## src/rtl/xbar_wrr_arbiter_pkg.sv

```systemverilog
// Shared types and width helper for the stream crossbar arbiter slice.
package xbar_pkg;

    typedef enum logic [1:0] {
        IDLE = 2'd0,
        BUSY = 2'd1,
        HOLD = 2'd2
    } arb_state_t;

    function automatic int clog2_min1(input int n);
        return (n <= 2) ? 1 : $clog2(n);
    endfunction

endpackage

```

## src/rtl/xbar_wrr_arbiter_if.sv

```systemverilog
// Request/grant bundle between one crossbar output port and its arbiter.
interface xbar_wrr_arbiter_if
    import xbar_pkg::*;
#(
    parameter int S_DATA_COUNT = 2,
    parameter int T_ID___WIDTH = clog2_min1(S_DATA_COUNT),
    parameter int WEIGHT_WIDTH = 4
);
    logic [S_DATA_COUNT-1:0]              req_i;
    logic [S_DATA_COUNT-1:0]              last_i;
    logic                                 beat_i;
    logic [S_DATA_COUNT*WEIGHT_WIDTH-1:0] weight_i;
    logic                                 grant_valid_o;
    logic [T_ID___WIDTH-1:0]              grant_id_o;
    logic [S_DATA_COUNT-1:0]              grant_oh_o;

    modport master (
        output req_i, last_i, beat_i, weight_i,
        input  grant_valid_o, grant_id_o, grant_oh_o
    );

    modport slave (
        input  req_i, last_i, beat_i, weight_i,
        output grant_valid_o, grant_id_o, grant_oh_o
    );
endinterface

```

## src/rtl/xbar_wrr_arbiter_picker.sv

```systemverilog
// Round-robin search: first set request at or after ptr_i, wrapping to 0.
module rr_priority_picker
    import xbar_pkg::*;
#(
    parameter int S_DATA_COUNT = 2,
    parameter int T_ID___WIDTH = clog2_min1(S_DATA_COUNT)
) (
    input  logic [S_DATA_COUNT-1:0] req_i,
    input  logic [T_ID___WIDTH-1:0] ptr_i,
    output logic                    found_o,
    output logic [T_ID___WIDTH-1:0] winner_o
);
    localparam int IW = T_ID___WIDTH + 1;
    localparam int DW = 1 << IW;

    logic [DW-1:0] req_dbl;
    logic [IW-1:0] idx;

    // Scanning from the farthest offset down lets the nearest request win.
    always_comb begin
        req_dbl  = DW'({req_i, req_i});
        found_o  = 1'b0;
        winner_o = '0;
        idx      = '0;
        for (int i = S_DATA_COUNT - 1; i >= 0; i--) begin
            idx = IW'(ptr_i) + IW'(i);
            if (req_dbl[idx]) begin
                found_o  = 1'b1;
                winner_o = (idx >= IW'(S_DATA_COUNT)) ? T_ID___WIDTH'(idx - IW'(S_DATA_COUNT))
                                                      : T_ID___WIDTH'(idx);
            end
        end
    end
endmodule

```

## src/rtl/xbar_wrr_arbiter.sv

```systemverilog
// Weighted round-robin packet arbiter for one crossbar output port.
//   state | meaning
//   IDLE  | no grant; next requester picked from ptr_q onward
//   BUSY  | packet in flight for grant_id_q
//   HOLD  | packet done, grant kept while credit remains
module xbar_wrr_arbiter
    import xbar_pkg::*;
#(
    parameter int S_DATA_COUNT = 2,
    parameter int T_ID___WIDTH = clog2_min1(S_DATA_COUNT),
    parameter int WEIGHT_WIDTH = 4
) (
    input logic               clk_i,
    input logic               rst_i,
    xbar_wrr_arbiter_if.slave arb_if
);
    arb_state_t              state_q;
    logic [T_ID___WIDTH-1:0] ptr_q;
    logic [WEIGHT_WIDTH-1:0] credit_q;
    logic                    grant_valid_q;
    logic [T_ID___WIDTH-1:0] grant_id_q;
    logic [S_DATA_COUNT-1:0] grant_oh_q;

    logic                    found;
    logic [T_ID___WIDTH-1:0] winner;
    logic [WEIGHT_WIDTH-1:0] weight_arr [S_DATA_COUNT];
    logic [WEIGHT_WIDTH-1:0] credit_start_d;
    logic [WEIGHT_WIDTH-1:0] credit_dec_d;
    logic [T_ID___WIDTH-1:0] ptr_d;
    logic                    eop_d;

    rr_priority_picker #(
        .S_DATA_COUNT (S_DATA_COUNT),
        .T_ID___WIDTH (T_ID___WIDTH)
    ) u_picker (
        .req_i    (arb_if.req_i),
        .ptr_i    (ptr_q),
        .found_o  (found),
        .winner_o (winner)
    );

    always_comb begin
        for (int k = 0; k < S_DATA_COUNT; k++) begin
            weight_arr[k] = arb_if.weight_i[k*WEIGHT_WIDTH +: WEIGHT_WIDTH];
        end
        // A zero weight would otherwise underflow the credit on the first EOP.
        credit_start_d = (weight_arr[winner] == '0) ? WEIGHT_WIDTH'(1) : weight_arr[winner];
        credit_dec_d   = credit_q - WEIGHT_WIDTH'(1);
        ptr_d          = (grant_id_q == T_ID___WIDTH'(S_DATA_COUNT - 1)) ? '0
                                                                         : grant_id_q + T_ID___WIDTH'(1);
        eop_d          = arb_if.beat_i && arb_if.last_i[grant_id_q];
    end

    always_ff @(posedge clk_i) begin
        if (rst_i) begin
            state_q       <= IDLE;
            ptr_q         <= '0;
            credit_q      <= '0;
            grant_valid_q <= 1'b0;
            grant_id_q    <= '0;
            grant_oh_q    <= '0;
        end else begin
            case (state_q)
                IDLE: begin
                    if (found) begin
                        state_q       <= BUSY;
                        grant_valid_q <= 1'b1;
                        grant_id_q    <= winner;
                        grant_oh_q    <= S_DATA_COUNT'(1) << winner;
                        credit_q      <= credit_start_d;
                    end
                end
                BUSY: begin
                    if (eop_d) begin
                        credit_q <= credit_dec_d;
                        if (credit_dec_d == '0) begin
                            state_q       <= IDLE;
                            ptr_q         <= ptr_d;
                            grant_valid_q <= 1'b0;
                            grant_oh_q    <= '0;
                        end else begin
                            state_q <= HOLD;
                        end
                    end
                end
                HOLD: begin
                    if (arb_if.req_i[grant_id_q]) begin
                        state_q <= BUSY;
                    end else begin
                        state_q       <= IDLE;
                        ptr_q         <= ptr_d;
                        credit_q      <= '0;
                        grant_valid_q <= 1'b0;
                        grant_oh_q    <= '0;
                    end
                end
                default: begin
                    state_q       <= IDLE;
                    grant_valid_q <= 1'b0;
                    grant_oh_q    <= '0;
                end
            endcase
        end
    end

    assign arb_if.grant_valid_o = grant_valid_q;
    assign arb_if.grant_id_o    = grant_id_q;
    assign arb_if.grant_oh_o    = grant_oh_q;
endmodule

```

## src/flat_wrapper.sv

```systemverilog
// flat-port wrapper written by rule: the top's interface ports become plain ports
module xbar_wrr_arbiter_flat import xbar_pkg::*;
#(
    parameter int S_DATA_COUNT = 2,
    parameter int T_ID___WIDTH = clog2_min1(S_DATA_COUNT),
    parameter int WEIGHT_WIDTH = 4
)
  (clk_i, rst_i, arb_if_req_i, arb_if_last_i, arb_if_beat_i, arb_if_weight_i, arb_if_grant_valid_o, arb_if_grant_id_o, arb_if_grant_oh_o);
  xbar_wrr_arbiter_if #(.S_DATA_COUNT(S_DATA_COUNT), .T_ID___WIDTH(T_ID___WIDTH), .WEIGHT_WIDTH(WEIGHT_WIDTH)) arb_if_i ();
  input logic clk_i;
  input logic rst_i;
  input wire logic [$bits(arb_if_i.req_i)-1:0] arb_if_req_i;
  input wire logic [$bits(arb_if_i.last_i)-1:0] arb_if_last_i;
  input wire logic [$bits(arb_if_i.beat_i)-1:0] arb_if_beat_i;
  input wire logic [$bits(arb_if_i.weight_i)-1:0] arb_if_weight_i;
  output wire logic [$bits(arb_if_i.grant_valid_o)-1:0] arb_if_grant_valid_o;
  output wire logic [$bits(arb_if_i.grant_id_o)-1:0] arb_if_grant_id_o;
  output wire logic [$bits(arb_if_i.grant_oh_o)-1:0] arb_if_grant_oh_o;
  assign arb_if_i.req_i = arb_if_req_i;
  assign arb_if_i.last_i = arb_if_last_i;
  assign arb_if_i.beat_i = arb_if_beat_i;
  assign arb_if_i.weight_i = arb_if_weight_i;
  assign arb_if_grant_valid_o = arb_if_i.grant_valid_o;
  assign arb_if_grant_id_o = arb_if_i.grant_id_o;
  assign arb_if_grant_oh_o = arb_if_i.grant_oh_o;
  xbar_wrr_arbiter #(.S_DATA_COUNT(S_DATA_COUNT), .T_ID___WIDTH(T_ID___WIDTH), .WEIGHT_WIDTH(WEIGHT_WIDTH)) u_core (.clk_i(clk_i), .rst_i(rst_i), .arb_if(arb_if_i));
endmodule
```

## config.mk

```make
export PLATFORM = asap7
export DESIGN_NAME = xbar_wrr_arbiter_flat
export DESIGN_NICKNAME = d
export VERILOG_FILES = /design/src/rtl/xbar_wrr_arbiter_pkg.sv /design/src/rtl/xbar_wrr_arbiter_if.sv /design/src/rtl/xbar_wrr_arbiter_picker.sv /design/src/rtl/xbar_wrr_arbiter.sv /design/src/flat_wrapper.sv
export SDC_FILE = /design/constraint.sdc
export NUM_CORES = 1
export LEC_CHECK = 0
export BUFFER_PORTS_ARGS = -buffer_cell BUFx4_ASAP7_75t_R
export CAP_MARGIN = 20
export CORE_ASPECT_RATIO = 1.1
export CORE_MARGIN = 0.75
export CORE_UTILIZATION = 45
export CORNER = BC
export DETAILED_ROUTE_END_ITERATION = 12
export PLACE_DENSITY = 0.73
export SYNTH_ARGS = -nofsm -noshare
export SYNTH_HDL_FRONTEND = slang
export SYNTH_SLANG_ARGS = --single-unit
```

## constraint.sdc

```tcl
# times in ps, capacitances in fF
create_clock -name clk_i -period 270 [get_ports clk_i]
set_input_delay 40.5 -clock clk_i [delete_from_list [all_inputs] [get_ports clk_i]]
set_output_delay 40.5 -clock clk_i [all_outputs]
set_load 3 [all_outputs]
```

## asap7_excerpts/config.mk

```make
# From asap7/config.mk (excerpt)
# The design's config.mk overrides what is set with ?=.
export DONT_USE_CELLS          = *x1p*_ASAP7* *xp*_ASAP7*
export DONT_USE_CELLS          += SDF* ICG*
export IO_PLACER_H             ?= M4
export IO_PLACER_V             ?= M5
export PLACE_DENSITY ?= 0.60
export MIN_ROUTING_LAYER       ?= M2
export MIN_CLK_ROUTING_LAYER   ?= M4
export MAX_ROUTING_LAYER       ?= M7
```

## asap7_excerpts/tech.lef

```lef
# From asap7/lef/asap7_tech_1x_201209.lef (excerpt)
LAYER M1
  TYPE ROUTING ;
  DIRECTION VERTICAL ;
  PITCH 0.036 ;
  WIDTH 0.018 ;
END M1
LAYER M2
  TYPE ROUTING ;
  DIRECTION HORIZONTAL ;
  WIDTH 0.018 ;
  PITCH 0.045 0.036 ;
END M2
LAYER M3
  TYPE ROUTING ;
  DIRECTION VERTICAL ;
  PITCH 0.036 ;
  WIDTH 0.018 ;
END M3
LAYER M4
  TYPE ROUTING ;
  DIRECTION HORIZONTAL ;
  PITCH 0.048 ;
  WIDTH 0.024 ;
END M4
LAYER M5
  TYPE ROUTING ;
  DIRECTION VERTICAL ;
  PITCH 0.048 ;
  WIDTH 0.024 ;
END M5
LAYER M6
  TYPE ROUTING ;
  DIRECTION HORIZONTAL ;
  PITCH 0.064 ;
  WIDTH 0.032 ;
END M6
LAYER M7
  TYPE ROUTING ;
  DIRECTION VERTICAL ;
  PITCH 0.064 ;
  WIDTH 0.032 ;
  TYPE ROUTING ;
  DIRECTION VERTICAL ;
END M7
# From asap7/lef/asap7sc7p5t_28_R_1x_220121a.lef (excerpt)
SITE asap7sc7p5t
  CLASS CORE ;
  SIZE 0.054 BY 0.270 ;
END asap7sc7p5t
```

## asap7_excerpts/setRC.tcl

```tcl
# From asap7/setRC.tcl (excerpt)
# Resistance in kohm and capacitance in fF, per um of wire. Final timing uses extracted values instead.
set_layer_rc -layer M2 -resistance 4.62311E-02 -capacitance 1.84542E-01
set_layer_rc -layer M3 -resistance 3.63251E-02 -capacitance 1.53955E-01
set_layer_rc -layer M4 -resistance 2.03083E-02 -capacitance 1.89434E-01
set_layer_rc -layer M5 -resistance 1.93005E-02 -capacitance 1.71593E-01
set_layer_rc -layer M6 -resistance 1.18619E-02 -capacitance 1.76146E-01
set_layer_rc -layer M7 -resistance 1.25311E-02 -capacitance 1.47030E-01
set_wire_rc -signal -resistance 3.23151E-02 -capacitance 1.73323E-01
set_wire_rc -clock -resistance 5.13971E-02 -capacitance 1.44549E-01
```

## asap7_excerpts/cells.lib

```liberty
/* Parts of the Liberty data used for synthesis and timing (excerpt, values as in the source). It
   holds, for a selection of cell families, the type with the most instances after synthesis of run
   1. Some cells of the worst setup path after layout of run 1 are included. Some of that path's
   arcs have their delay table, with only the index points near the path's slews and loads. Where
   several tables fit an arc's edges, the slowest sets its delay; tables that set no delay on this
   path are left out. Further tables are examples, with their first few index points only. All files
   have the units and conditions of the first. Other cells, attributes and tables are omitted. */
/* asap7/lib/NLDM/asap7sc7p5t_AO_RVT_FF_nldm_211120.lib.gz */
library (asap7sc7p5t_AO_RVT_FF_nldm_211120) {
  delay_model : table_lookup;
  capacitive_load_unit (1,ff);
  leakage_power_unit : "1pW";
  time_unit : "1ps";
  voltage_unit : "1V";
  input_threshold_pct_fall : 50;
  input_threshold_pct_rise : 50;
  nom_temperature : 0;
  nom_voltage : 0.77;
  output_threshold_pct_fall : 50;
  output_threshold_pct_rise : 50;
  slew_lower_threshold_pct_fall : 10;
  slew_lower_threshold_pct_rise : 10;
  slew_upper_threshold_pct_fall : 90;
  slew_upper_threshold_pct_rise : 90;
  operating_conditions (PVT_0P77V_0C) {
    process : 1;
    temperature : 0;
    voltage : 0.77;
  }
  lu_table_template (delay_template_7x7_x1) {
    variable_1 : input_net_transition;
    variable_2 : total_output_net_capacitance;
  }
  cell (AO21x1_ASAP7_75t_R) {
    area : 0.08748;
    leakage_power () {
      value : 82.0151;
    }
    pin (Y) {
      direction : output;
      function : "(A1 * A2) + (B)";
    }
    pin (A1) {
      direction : input;
      capacitance : 0.620008;
    }
    pin (A2) {
      direction : input;
      capacitance : 0.634173;
    }
    pin (B) {
      direction : input;
      capacitance : 0.634463;
    }
  }
  cell (AO221x2_ASAP7_75t_R) {
    area : 0.16038;
    pin (Y) {
      direction : output;
      function : "(A1 * A2) + (B1 * B2) + (C)";
      timing () {
        related_pin : "B1";
        timing_sense : positive_unate;
        timing_type : combinational;
        when : "(A1 * !A2 * B2 * !C)";
        cell_fall (delay_template_7x7_x1) {
          index_1 ("40, 80");
          index_2 ("2.88, 5.76");
          values ( \
            "35.9344, 40.6595", \
            "43.8562, 48.7044" \
          );
        }
      }
    }
    pin (A1) {
      direction : input;
      capacitance : 0.523944;
    }
    pin (A2) {
      direction : input;
      capacitance : 0.489429;
    }
    pin (B1) {
      direction : input;
      capacitance : 0.570629;
    }
    pin (B2) {
      direction : input;
      capacitance : 0.537131;
    }
    pin (C) {
      direction : input;
      capacitance : 0.533998;
    }
  }
}
/* asap7/lib/NLDM/asap7sc7p5t_INVBUF_RVT_FF_nldm_220122.lib.gz */
library (asap7sc7p5t_INVBUF_RVT_FF_nldm_211120) {
  cell (INVx1_ASAP7_75t_R) {
    area : 0.04374;
    leakage_power () {
      value : 32.6162;
    }
    pin (Y) {
      direction : output;
      function : "!A";
    }
    pin (A) {
      direction : input;
      capacitance : 0.683716;
    }
  }
}
/* asap7/lib/NLDM/asap7sc7p5t_OA_RVT_FF_nldm_211120.lib.gz */
library (asap7sc7p5t_OA_RVT_FF_nldm_211120) {
  lu_table_template (delay_template_7x7_x1) {
    variable_1 : input_net_transition;
    variable_2 : total_output_net_capacitance;
  }
  power_lut_template (power_template_7x7_x1) {
    variable_1 : input_transition_time;
    variable_2 : total_output_net_capacitance;
  }
  cell (OA211x2_ASAP7_75t_R) {
    area : 0.11664;
    pin (Y) {
      direction : output;
      function : "(A1 * B * C) + (A2 * B * C)";
      timing () {
        related_pin : "B";
        timing_sense : positive_unate;
        timing_type : combinational;
        when : "(A1 * A2 * C)";
        cell_fall (delay_template_7x7_x1) {
          index_1 ("5, 10");
          index_2 ("1.44, 2.88, 5.76");
          values ( \
            "25.5709, 28.4498, 33.0229", \
            "27.1545, 30.0301, 34.6137" \
          );
        }
      }
    }
    pin (A1) {
      direction : input;
      capacitance : 0.541166;
    }
    pin (A2) {
      direction : input;
      capacitance : 0.570419;
    }
    pin (B) {
      direction : input;
      capacitance : 0.437017;
    }
    pin (C) {
      direction : input;
      capacitance : 0.447261;
    }
  }
  cell (OA21x2_ASAP7_75t_R) {
    area : 0.10206;
    leakage_power () {
      value : 118.393;
    }
    pin (Y) {
      direction : output;
      function : "(A1 * B) + (A2 * B)";
      internal_power () {
        related_pin : "B";
        when : "(!A1 * A2)";
        rise_power (power_template_7x7_x1) {
          index_1 ("5, 10");
          index_2 ("1.44, 2.88, 5.76");
          values ( \
            "0.2211, 0.231332, 0.242734", \
            "0.215092, 0.224645, 0.236653" \
          );
        }
      }
    }
    pin (A1) {
      direction : input;
      capacitance : 0.618357;
    }
    pin (A2) {
      direction : input;
      capacitance : 0.64849;
    }
    pin (B) {
      direction : input;
      capacitance : 0.636321;
    }
  }
}
/* asap7/lib/NLDM/asap7sc7p5t_SIMPLE_RVT_FF_nldm_211120.lib.gz */
library (asap7sc7p5t_SIMPLE_RVT_FF_nldm_250407) {
  lu_table_template (delay_template_7x7) {
    variable_1 : input_net_transition;
    variable_2 : total_output_net_capacitance;
  }
  cell (AND2x2_ASAP7_75t_R) {
    area : 0.08748;
    cell_leakage_power : 91.3895;
    leakage_power () {
      value : 91.3895;
    }
    pin (Y) {
      direction : output;
      function : "(A * B)";
    }
    pin (A) {
      direction : input;
      capacitance : 0.565527;
    }
    pin (B) {
      direction : input;
      capacitance : 0.577011;
    }
  }
  cell (NOR2x1_ASAP7_75t_R) {
    area : 0.08748;
    pin (Y) {
      direction : output;
      function : "(!A * !B)";
      timing () {
        related_pin : "B";
        timing_sense : negative_unate;
        timing_type : combinational;
        cell_fall (delay_template_7x7) {
          index_1 ("40, 80");
          index_2 ("1.44, 2.88, 5.76");
          values ( \
            "14.5169, 20.0074, 28.5541", \
            "18.6409, 25.8586, 37.1815" \
          );
        }
      }
    }
    pin (A) {
      direction : input;
      capacitance : 1.08944;
    }
    pin (B) {
      direction : input;
      capacitance : 1.10419;
    }
  }
  cell (OR4x1_ASAP7_75t_R) {
    area : 0.10206;
    pin (Y) {
      direction : output;
      function : "(A) + (B) + (C) + (D)";
      timing () {
        related_pin : "B";
        timing_sense : positive_unate;
        timing_type : combinational;
        cell_fall (delay_template_7x7) {
          index_1 ("10, 20, 40");
          index_2 ("0.72, 1.44");
          values ( \
            "24.6858, 27.5613", \
            "26.8262, 29.6945", \
            "30.6761, 33.656" \
          );
        }
      }
    }
    pin (A) {
      direction : input;
      capacitance : 0.65693;
    }
    pin (B) {
      direction : input;
      capacitance : 0.613645;
    }
    pin (C) {
      direction : input;
      capacitance : 0.612334;
    }
    pin (D) {
      direction : input;
      capacitance : 0.630443;
    }
  }
}
/* asap7/lib/NLDM/asap7sc7p5t_SEQ_RVT_FF_nldm_220123.lib */
library (asap7sc7p5t_SEQ_RVT_FF_nldm_220123) {
  lu_table_template (delay_template_7x7) {
    variable_1 : input_net_transition;
    variable_2 : total_output_net_capacitance;
  }
  power_lut_template (passive_power_template_7x1) {
    variable_1 : input_transition_time;
  }
  cell (DFFHQNx1_ASAP7_75t_R) {
    area : 0.2916;
    leakage_power () {
      value : 150.698;
    }
    pin (QN) {
      direction : output;
      function : "IQN";
      timing () {
        related_pin : "CLK";
        timing_sense : non_unate;
        timing_type : rising_edge;
        cell_rise (delay_template_7x7) {
          index_1 ("10, 20");
          index_2 ("2.88, 5.76, 11.52");
          values ( \
            "44.0722, 53.2093, 69.1807", \
            "46.6707, 55.7888, 71.7458" \
          );
        }
      }
    }
    pin (CLK) {
      direction : input;
      capacitance : 0.52201;
      internal_power () {
        when : "(!D * !QN)";
        fall_power (passive_power_template_7x1) {
          index_1 ("5, 10");
          values ( \
            "0.729938, 0.724046" \
          );
        }
      }
    }
    pin (D) {
      direction : input;
      capacitance : 0.62135;
    }
    ff (IQN,IQNN) {
      clocked_on : "CLK";
      next_state : "!D";
    }
  }
}
```

---- After elaboration in Yosys (flattened, before gate mapping) ----
Index checks and enable logic that the tools add are counted.
operators by class
  order comparisons ....................... 6
  reductions and logical operators ........ 11
  bitwise logic cells ..................... 1
  shifts and indexed selects .............. 1
  mux-type cells .......................... 42
  equality and inequality tests ........... 6
  add/sub/neg operators ................... 5
operator list
  cell                                                                count
  two-way mux 4 bit                                                   7
  two-way mux 1 bit                                                   22
  two-way mux 2 bit                                                   7
  one-hot mux 2 bit (3 select lines)                                  2
  one-hot mux 4 bit (3 select lines)                                  1
  AND reduction 4 bit                                                 3
  logical NOT 4 bit                                                   2
  != test 2 x 1 -> 1 bit (second input constant)                      3
  greater-or-equal comparator 2 bit (second input constant)           2
  AND reduction 2 bit                                                 2
  subtractor 4 x 1 -> 4 bit (second input constant)                   1
  < comparator 1 x 3 -> 1 bit (second input constant)                 1
  < comparator 2 x 3 -> 1 bit (second input constant)                 1
  one-hot mux 1 bit (3 select lines)                                  1
  nonzero test 3 bit                                                  1
  adder 1 x 1 -> 2 bit (second input constant)                        1
  binary-select mux 1 bit (select 2 bit)                              1
  equality test 2 x 1 -> 1 bit (second input constant)                1
  equality test 2 bit (second input constant)                         1
  greater-or-equal comparator 1 x 2 -> 1 bit (second input constant)  1
  logical NOT 2 bit                                                   1
  < comparator 1 x 2 -> 1 bit (second input constant)                 1
  != test 2 bit (second input constant)                               1
  inverter 1 -> 2 bit                                                 1
  6 further kinds                                                     7
storage, ports and cells
  logic and storage cells ................. 78
  bits in registers ....................... 11
  input bits .............................. 15

---- Depth between registers and ports, before layout ----
Gate-level depths: netlist of run 1.
  depth in word-level cells ............... 13
  mapped depth ............................ 6
  gate-level depth less buffers ........... 5

---- By module ----
Synthesis of run 1 repeated with hierarchy kept, for this count alone.
second synthesis, totals
  cells, all modules ...................... 98
  area, all modules ....................... 11.679 µm²
modules (own cells, without submodules)
  module              seq. area each (µm²)  area an instance (µm²)  instances  cells an instance
  xbar_wrr_arbiter    3.208                 11.431                  1          95
  rr_priority_picker  0.000                 0.248                   1          3

---- Worst setup path before layout of run 1 ----
No wires, ideal clock.
  path type ............................... flip-flop to flip-flop
  from .................................... reg u_core.state_q[0]
  to ...................................... reg u_core.credit_q[2]
  arrival ................................. 166.3 ps
  path buffers ............................ 0
  slack ................................... 93.5 ps
  required time ........................... 259.8 ps
  setup time .............................. 10.2 ps
  stages on the path, launching flop included .. 6
  cells stage by stage .................... DFFHQNx1 > INVx3 > NOR2x1 > AO221x2 > OR4x1 > OA211x2
on the way
  word-level cells in the longest chain between the ends .. 3
  elaborated cells between the ends (all ways) .. 9
  classes of those cells .................. eq/ne (5); mux (1); reduce/logical (3)
ends and longest elaborated chain
  element                                                line                    source
  start, declared                                        xbar_wrr_arbiter.sv:17  arb_state_t state_q;
  start signal, assigned                                 xbar_wrr_arbiter.sv:56  state_q <= IDLE;
  start signal, assigned                                 xbar_wrr_arbiter.sv:66  state_q <= BUSY;
  start signal, assigned                                 xbar_wrr_arbiter.sv:77  state_q <= IDLE;
  equality test 2 bit, or another cell as far along      xbar_wrr_arbiter.sv:63  case (state_q)
  != test 2 bit (no line), or another cell as far along  -
  AND reduction 4 bit (no line)                          -
  end signal, assigned                                   xbar_wrr_arbiter.sv:70  credit_q <= credit_start_d;
  end signal, assigned                                   xbar_wrr_arbiter.sv:75  credit_q <= credit_dec_d;
  end, declared                                          xbar_wrr_arbiter.sv:19  logic [WEIGHT_WIDTH-1:0] credit_q;
Parallel ways exist; a longest one is shown, timed or not.
A chain may end at the register's enable or synchronous reset.

---- Worst setup path in the final report of run 1 ----
  from .................................... reg u_core.state_q[1]
  to ...................................... reg u_core.credit_q[2]
Same word-level chain as after synthesis.

---- Cells and area after synthesis of run 1, for the excerpt's cell types ----
instances and area
  cell type         count  area (µm²)
  INVx1             12     0.525
  DFFHQNx1          11     3.208
  OA21x2            9      0.919
  AND2x2            8      0.700
  AO21x1            6      0.525
  NOR2x1            6      0.525
  OA211x2           4      0.467
  OR4x1             3      0.306
  AO221x2           1      0.160
  other types (20)  40     4.447
  all cells         100    11.781

---- Worst setup path after layout of run 1, arc by arc ----
With extracted wires. A load is pins plus wire; the timer also models wire resistance, so a delay can differ from the table's value at that load.
launch
  path type ............................... flip-flop to flip-flop
  clock arrival at the launching flip-flop .. 29.3 ps
arcs
  cell type  arc      edge in and out  input wire delay (ps)  input slew (ps)  fanout  output load (fF)  cell delay (ps)
  DFFHQNx1   CLK->QN  rise->rise       0.0                    15.2             9       8.41              61.4
  NOR2x1     B->Y     rise->fall       0.8                    59.1             6       5.25              30.5
  AO221x2    B1->Y    fall->fall       0.8                    40.3             5       3.97              37.6
  OR4x1      B->Y     fall->fall       0.4                    17.6             1       0.61              25.8
  OA211x2    B->Y     fall->fall       0.1                    9.5              1       0.65              25.4
end of the path
  arrival ................................. 212.1 ps
  required time ........................... 299.7 ps
  slack ................................... 87.6 ps

==> metrics.md, run 1 <==
| Metric | Value |
|---|---|
| Status | finished clean |
| Sequential area share after synthesis | 0.272 |
| Number of global-route vias before repair | 928 |
| Post_cts resized | 0 |
| Non-Filler Instances | 157 |
| Hpwl dp | 185 µm |
| Clk slew on worst S/H paths | 15 ps |
| I/O Pins | 19 |
| CP arrival | 212 ps |
| CP startpoint | u_core.state_q[1] |
| Setup WS pre-CTS | 81.9 ps |
| CP startpoint kind | flip-flop |
| Synth Register Bits | 11 |
| Clock Sinks | 11 |
| Crit. End Element | flip-flop |
| Starting Density | 0.473 |
| Worst setup margin | 87.6 ps |
| Post-place instance area | 14.5 µm² |
| Worst path cell trace | NOR2x1 > AO221x2 > OR4x1 > OA211x2 |
| Cells after Synth | 100 |
| Largest net degree at the start of global routing | 11 |
| Placed instance count | 153 |
| Synth Cell Area | 11.8 µm² |
| Total Wirelength | 219 µm |
| Fin. Hold Viols | 0 |
| Max IR drop VDD | 8940 µV |
| Worst-Skew Late Latency | 30 ps |
| RD Place Congestion | 0.500 |
| # DRC | 0 |
| Ys async rst share | 0 |
| Core Area | 24.9 µm² |
| CTS tree | done |
| Count of final setup violators | 0 |
| Max_cap viols | 0 |
| TritonCTS Buffers | 3 |
| Syn Area/Cell | 0.118 µm² |
| First-pass GRT wire length | 379 µm |
| # hold bufs at CTS | 0 |
| Clk root buf | BUFx2 |
| M4 GRT Util | 0.0257 |
| CP Max Fanout | 9 |
| Most Crowded Layer GR | M2 |
| Slew Limit Fails | 0 |
| WP buf/inv | 0 |
| Final worst path period share | 0.675 |
| Min-Delay Startpoint | rst_i |
| DRC marker count from the first detailed-route iteration | 13 |
| Unique cell type count in the Yosys netlist | 29 |
| PortBufs | 18 |
| Antenna-violating nets left | 0 |
| RSZ-0062 raised after global routing | false |
| Post-CTS Setup Bufs | 0 |
| GR Util M2 | 0.145 |
| Cell taking the most area after synthesis | DFFHQNx1 |
| # nets final | 135 |
| M3 usage | 0.132 |
| Reg2reg start | u_core.state_q[1] |
| H-Tree Depth | 1 |
| Die H | 6.87 µm |
| Max-Slew Margin vs Limit | 0.815 |
| Vias | 964 |
| Syn. warnings | 1 |
| Fmax | 5480 MHz |
| Gr usage total | 0.0650 |
| ANT cells | 0 |
| Slowest cell delay on critical path | 61 ps |
| Area Overhead vs Synth | 25.4% |
| Die area | 43.8 µm² |
| Row cnt | 19 |
| Fraction of layout cells with a size suffix above 1 | 0.429 |
| CP max-delay cell | DFFHQNx1 |
| Power Density | 17800 nW/µm² |
| Fin Setup TNS | 0 ps |
| CTS Buffer Depth | 2 |
| Gr ovfl total | 0 |
| Top delay family on crit path | compound AO/OA/AOI/OAI gates |
| Wire per inst | 1.39 µm |
| Syn Nets | 115 |
| Synth Flop Type | DFFHQNx1 |
| Top cell type's share of synthesized area | 0.272 |
| Worst-Margin Slew | 59.2 ps |
| Lkg Pwr | 8.83 nW |
| Final clock skew | 1.61 ps |
| Min Tclk post-route | 182 ps |
| Routed vias/inst | 6.14 |
| DRT Pass-1 Iters | 2 |
| Largest cells by area after synthesis | DFFHQNx1, OA21x2, AND2x2, AND3x1, AO21x1 |
| Die W | 6.38 µm |
| Final Cell Area | 14.8 µm² |
| CP Class | reg -> reg |
| Min-delay worst type | in -> reg |
| Data required, critical path | 300 ps |
[worst register-to-register path, delay by kind of cell (launching register included)]
kind            cells  stage delay (ps)
compound gates      2               64
flops               1               61
simple gates        2               57
[metal layers]
layer,vias to the layer above,wire (µm)
M2,498,86
M4,12,17
M1,397,-
M7,-,0
M5,0,5
M3,57,110
M6,0,0
[cell usage after synthesis, types with 3 or more instances]
library cell  number
NAND2x1            3
OR4x1              3
AND3x1             6
OA211x2            4
AND2x2             8
OA21x2             9
INVx1             12
AOI21x1            4
DFFHQNx1          11
AO21x1             6
OR3x1              6
NOR2x1             6
[path summary, 6_finish.rpt]
kind | to | cells after the start | slack, ps
max reg2reg | u_core.credit_q[2] | 4 | 88
min | u_core.state_q[0] | 2 | 24
min reg2reg | u_core.arb_if.grant_valid_o | 1 | 43
max | u_core.credit_q[2] | 4 | 88
[metrics by stage]
| stage | hold slack [ps] | utilization | total power, mW |
|---|---|---|---|
| 6_report | 23.6 | 0.592 | 0.263 |
| 5_1_grt | 22.7 | 0.592 | 0.273 |
| 4_1_cts | 23.3 | 0.592 | 0.264 |
| 3_5_place_dp | 42.4 | 0.581 | 0.224 |
| 3_3_place_gp | 42.2 | 0.581 | 0.224 |
| 2_1_floorplan | 40.5 | - | 0.203 |
[report_power, final]
part | internal (mW) | switching [mW]
registers | 0.0810 | 0.0129
clock network | 0.0196 | 0.0208
logic | 0.0684 | 0.0600
total | 0.169 | 0.0937
[cell families after synthesis]
group / after synthesis / share of synthesized area
compound gates: 35 / 0.356
simple gates: 35 / 0.267
buf+inv: 17 / 0.0767
flops: 11 / 0.272
xor+xnor: 2 / 0.0272
[flip-flops by register name, summed over array words and instances, names as in the netlist]
signal,count
u_core.state_q,2
u_core.ptr_q,1
u_core.arb_if.grant_valid_o,1
u_core.arb_if.grant_oh_o,2
u_core.arb_if.grant_id_o,1
u_core.credit_q,4
[final cells by class]
class	instances	area, µm²
fill	136	10.2
multi-input combinational	72	7.67
sequential	11	3.21
timing repair buffer	18	1.84
tap	38	1.11
inverter	14	0.656
clock buffer	4	0.292
[layout by cell type, fill, tap and decap left out, types with 2 or more instances in the layout]
cell type | Yosys | routed
NOR2x1 | 6 | 6
BUFx2 | 1 | 4
AO21x1 | 6 | 6
INVx1 | 12 | 12
OR3x1 | 6 | 6
AOI21x1 | 4 | 4
AND2x2 | 8 | 8
OR4x1 | 3 | 3
DFFHQNx1 | 11 | 11
XNOR2x2 | 2 | 2
OA21x2 | 9 | 9
AO32x1 | 2 | 2
NAND2x1 | 3 | 3
AND3x1 | 6 | 6
AOI221x1 | 2 | 2
OA211x2 | 4 | 4
BUFx4 | 0 | 18
OAI21x1 | 2 | 2
(Power assumes the default switching activity.)
==> inputs of run 2 (changes only) <==
clock period = 170 ps   (was 270 ps; I/O delays follow)
==> metrics.md, run 2 (synthesis gave the netlist of run 1 again) <==
| Metric | Value |
|---|---|
| Status | finished clean |
| Worst-Margin Slew | 41.7 ps |
| Data required, critical path | 199 ps |
| Final worst path period share | 0.982 |
| Worst Hold Slack | 9.98 ps |
| Clock share of power | 0.144 |
| Min-delay worst type | in -> reg |
| Power Total | 447 µW |
| Non-Filler Instances | 168 |
| CTS tree | done |
| Starting Density | 0.473 |
| First-pass GRT wire length | 389 µm |
| PortBufs | 18 |
| Fin. Hold Viols | 0 |
| Clk slew on worst S/H paths | 15 ps |
| Core Area | 24.9 µm² |
| Most frequent cells in the layout | BUFx4, INVx1, BUFx3, DFFHQNx1, OA21x2 |
| Setup slack, reg-to-reg | 3 ps |
| Hpwl dp | 195 µm |
| H-Tree Depth | 1 |
| Die area | 43.8 µm² |
| Final clock skew | 1.58 ps |
| Routed vias/inst | 5.93 |
| Gr usage total | 0.0678 |
| Largest Register | u_core.credit_q |
| CTS Buffer Depth | 2 |
| CP startpoint kind | flip-flop |
| Psw | 157 µW |
| Slowest cell delay on critical path | 46 ps |
| Combinational fraction of design power | 0.532 |
| Fraction of layout cells with a size suffix above 1 | 0.492 |
| DRT M2 WL | 96 µm |
| Number of flip-flops in the largest register | 4 |
| Row cnt | 19 |
| TritonCTS Buffers | 3 |
| CP max-delay cell | DFFHQNx1 |
| Clock Sinks | 11 |
| Vias | 997 |
| Area Overhead vs Synth | 34.6% |
| Die H | 6.87 µm |
| Min Tclk post-route | 167 ps |
| Max_cap viols | 0 |
| Lkg Pwr | 10.0 nW |
| Total Wirelength | 230 µm |
| Switching Share | 0.350 |
| Post_cts resized | 0 |
| Fmax | 5990 MHz |
| CP Class | reg -> reg |
| M3 routed WL | 112 µm |
| Crit. End Element | flip-flop |
| Antenna-violating nets left | 0 |
| Count of final setup violators | 0 |
| Top sig layer | M5 |
| Post-CTS Setup Bufs | 0 |
| Largest net degree at the start of global routing | 11 |
| DRC marker count from the first detailed-route iteration | 19 |
| Max-Slew Margin vs Limit | 0.870 |
| I/O Pins | 19 |
| CP arrival | 195 ps |
| DRT Pass-1 Iters | 4 |
| DR WL M4 | 13 µm |
| Wire per inst | 1.37 µm |
| CP Max Fanout | 5 |
| Slew Limit Fails | 0 |
| # nets final | 146 |
| Gr ovfl total | 0 |
| ANT cells | 0 |
| Die W | 6.38 µm |
| Placed instance count | 164 |
| Worst-Skew Late Latency | 29 ps |
| RSZ-0062 raised after global routing | true |
| Number of global-route vias before repair | 954 |
| Power Density | 28200 nW/µm² |
| Reg power frac | 0.323 |
| Worst path cell trace | AND2x2 > AO21x2 > AO221x2 > OR4x1 > OA211x2 |
| Commonest non-fill, non-tap cell in the layout | BUFx4 |
| Clk root buf | BUFx2 |
| Power Internal | 291 µW |
| Max IR drop VDD | 10300 µV |
| # hold bufs at CTS | 0 |
| Post-place instance area | 15.6 µm² |
| RD Place Congestion | 0.492 |
| # DRC | 0 |
| Final Cell Area | 15.9 µm² |
-- run 2: final timing paths --
check,startpoint,endpoint,cells past startpoint
max,u_core.arb_if.grant_id_o,u_core.credit_q[2],5
min,rst_i,u_core.arb_if.grant_oh_o[0],2
max reg2reg,u_core.arb_if.grant_id_o,u_core.credit_q[2],5
min reg2reg,u_core.arb_if.grant_valid_o,u_core.arb_if.grant_valid_o,1
-- run 2: critical path, delay by kind of cell (launching register included) --
family	cells	cell delay, ps
AOI/OAI and AO/OA	3	74
DFF	1	46
and+or+nand+nor	2	45
-- run 2: routing by layer --
layer,GRT usage,vias up
M1,-,419
M2,0.154,523
M3,0.132,43
M4,0.0152,12
M5,0.0291,0
M6,0,0
M7,0,-
-- run 2: power by group through the flow --
stage,clock [mW],combinational [mW],sequential (mW)
2_1_floorplan,0,0.175,0.148
3_3_place_gp,0,0.236,0.148
3_5_place_dp,0,0.237,0.148
4_1_cts,0.0656,0.238,0.145
5_1_grt,0.0696,0.249,0.146
6_report,0.0645,0.238,0.145
-- run 2: per-stage QoR --
step                      TNS [ps]  utilization  worst slack [ps]
after floorplan             -0.888            -            -0.888
after global placement           0        0.625              1.01
after detailed placement     -1.23        0.625             -1.23
after CTS                        0        0.636              3.16
after global routing        -0.824        0.636            -0.824
final                            0        0.636              3.14
-- run 2: layout make-up --
cell class / count / area [µm²]
fillers: 155 / 9.07
repair buffers: 29 / 2.86
inverters: 14 / 0.656
well taps: 38 / 1.11
clock buffers: 4 / 0.292
flip-flops and latches: 11 / 3.22
multi-input cells: 72 / 7.73
==> inputs of run 3 (changes only) <==
ABC_CLOCK_PERIOD_IN_PS = 170   (was default)
CTS_BUF_LIST = BUFx8_ASAP7_75t_R   (was default)
==> metrics.md, run 3 (synthesis gave the netlist of run 1 again) <==
| Metric | Value |
|---|---|
| Worst Hold Slack | 9.45 ps |
| Number of global-route vias before repair | 964 |
| Clock Sinks | 11 |
| Lkg Pwr | 10.3 nW |
| Crit. End Element | flip-flop |
| I/O Pins | 19 |
| M4 GRT Util | 0.0181 |
| DRT M2 WL | 95 µm |
| PortBufs | 18 |
| Final worst path period share | 0.982 |
| Antenna-violating nets left | 0 |
| Most frequent cells in the layout | BUFx4, INVx1, BUFx3, DFFHQNx1, OA21x2 |
| # nets final | 146 |
| Largest net degree at the start of global routing | 11 |
| Routed vias/inst | 6.07 |
| Number of flip-flops in the largest register | 4 |
| Worst setup margin | 3.13 ps |
| Non-Filler Instances | 168 |
| Power Total | 502 µW |
| TritonCTS Buffers | 3 |
| Clk slew on worst S/H paths | 9 ps |
| Most Crowded Layer GR | M2 |
| Max IR drop VDD | 12300 µV |
| Total Wirelength | 233 µm |
| Max_cap viols | 0 |
| Max-Slew Margin vs Limit | 0.869 |
| DR WL M4 | 13 µm |
| CP Class | reg -> reg |
| Slew Limit Fails | 0 |
| Post-layout util | 0.647 |
| Starting Density | 0.473 |
| RSZ-0062 raised after global routing | true |
| Area Overhead vs Synth | 37.0% |
| Min Tclk post-route | 167 ps |
| Fraction of layout cells with a size suffix above 1 | 0.485 |
| Setup WS pre-CTS | -1.23 ps |
| CP arrival | 196 ps |
| Die area | 43.8 µm² |
| Hpwl dp | 195 µm |
| Vias | 1020 |
| Commonest non-fill, non-tap cell in the layout | BUFx4 |
| # DRC | 0 |
| Top delay family on crit path | compound AO/OA/AOI/OAI gates |
| Die W | 6.38 µm |
| Worst path cell trace | AND2x2 > AO21x2 > AO221x2 > OR4x1 > OA211x2 |
| Fmax | 5990 MHz |
| ANT cells | 0 |
| CTS Buffer Depth | 2 |
| CP startpoint kind | flip-flop |
| Power Density | 31100 nW/µm² |
| CTS tree | done |
| # hold bufs at CTS | 0 |
| Worst-Margin Slew | 42.0 ps |
| Gr usage total | 0.0678 |
| Status | finished clean |
| CP max-delay cell | DFFHQNx1 |
| Final clock skew | 1.08 ps |
| M3 routed WL | 117 µm |
| Clk root buf | BUFx8 |
| Die H | 6.87 µm |
| Data required, critical path | 199 ps |
| Largest Register | u_core.credit_q |
| First-pass GRT wire length | 393 µm |
| M3 usage | 0.134 |
| Core Area | 24.9 µm² |
| Min-delay worst type | in -> reg |
| Row cnt | 19 |
| Placed instance count | 164 |
| Wire per inst | 1.39 µm |
| GR Util M2 | 0.154 |
| Worst-Skew Late Latency | 32 ps |
| H-Tree Depth | 1 |
| Slowest cell delay on critical path | 44 ps |
| Gr ovfl total | 0 |
| Count of final setup violators | 0 |
| RD Place Congestion | 0.492 |
| WP buf/inv | 0 |
| Fin. Hold Viols | 0 |
| DRC marker count from the first detailed-route iteration | 26 |
| DRT Pass-1 Iters | 2 |
| CP Max Fanout | 5 |
run 3: cell types whose count changed in the layout (fill, tap and decap cells not counted), sizes merged:
| cell | before | now |
|---|---|---|
| INV | 14 | 15 |
| BUF | 33 | 32 |
run 3: routing by layer:
metal,vias to the layer above,share of wire
M3,41,0.50
M1,419,-
M5,0,0.030
M7,-,0
M2,548,0.41
M4,12,0.056
M6,0,0
run 3: where the power goes:
part	switching [mW]	leakage [nW]	internal, mW
registers	0.0156	1.81	0.130
clock network	0.0367	0.473	0.0810
logic	0.108	8.01	0.130
total	0.160	10.3	0.341
run 3: layout make-up:
| class | instances | area, µm² |
|---|---|---|
| flip-flops and latches | 11 | 3.22 |
| fillers | 152 | 8.79 |
| well taps | 38 | 1.11 |
| multi-input cells | 72 | 7.73 |
| repair buffers | 29 | 2.86 |
| inverters | 14 | 0.656 |
| clock inverters | 1 | 0.0437 |
| clock buffers | 3 | 0.525 |
run 3: repair_timing:
item | 4_1_cts | 5_1_grt
gates resized for setup | 0 | 0
setup buffers | 0 | 0
setup endpoints to repair | 0 | 2
run 3: path summary, 6_finish.rpt:
path                                from  cells after the start                     endpoint  slack [ps]
max             u_core.arb_if.grant_id_o                      5           u_core.credit_q[2]           3
min                                rst_i                      2  u_core.arb_if.grant_oh_o[0]           9
max reg2reg     u_core.arb_if.grant_id_o                      5           u_core.credit_q[2]           3
min reg2reg  u_core.arb_if.grant_valid_o                      1  u_core.arb_if.grant_valid_o          43
run 3: metrics by stage:
step | instance area (µm²) | setup TNS [ps]
5_1_grt | 16.1 | -0.532
2_1_floorplan | 11.9 | -0.888
3_3_place_gp | 15.6 | 0
6_report | 16.1 | 0
3_5_place_dp | 15.6 | -1.23
4_1_cts | 16.1 | 0
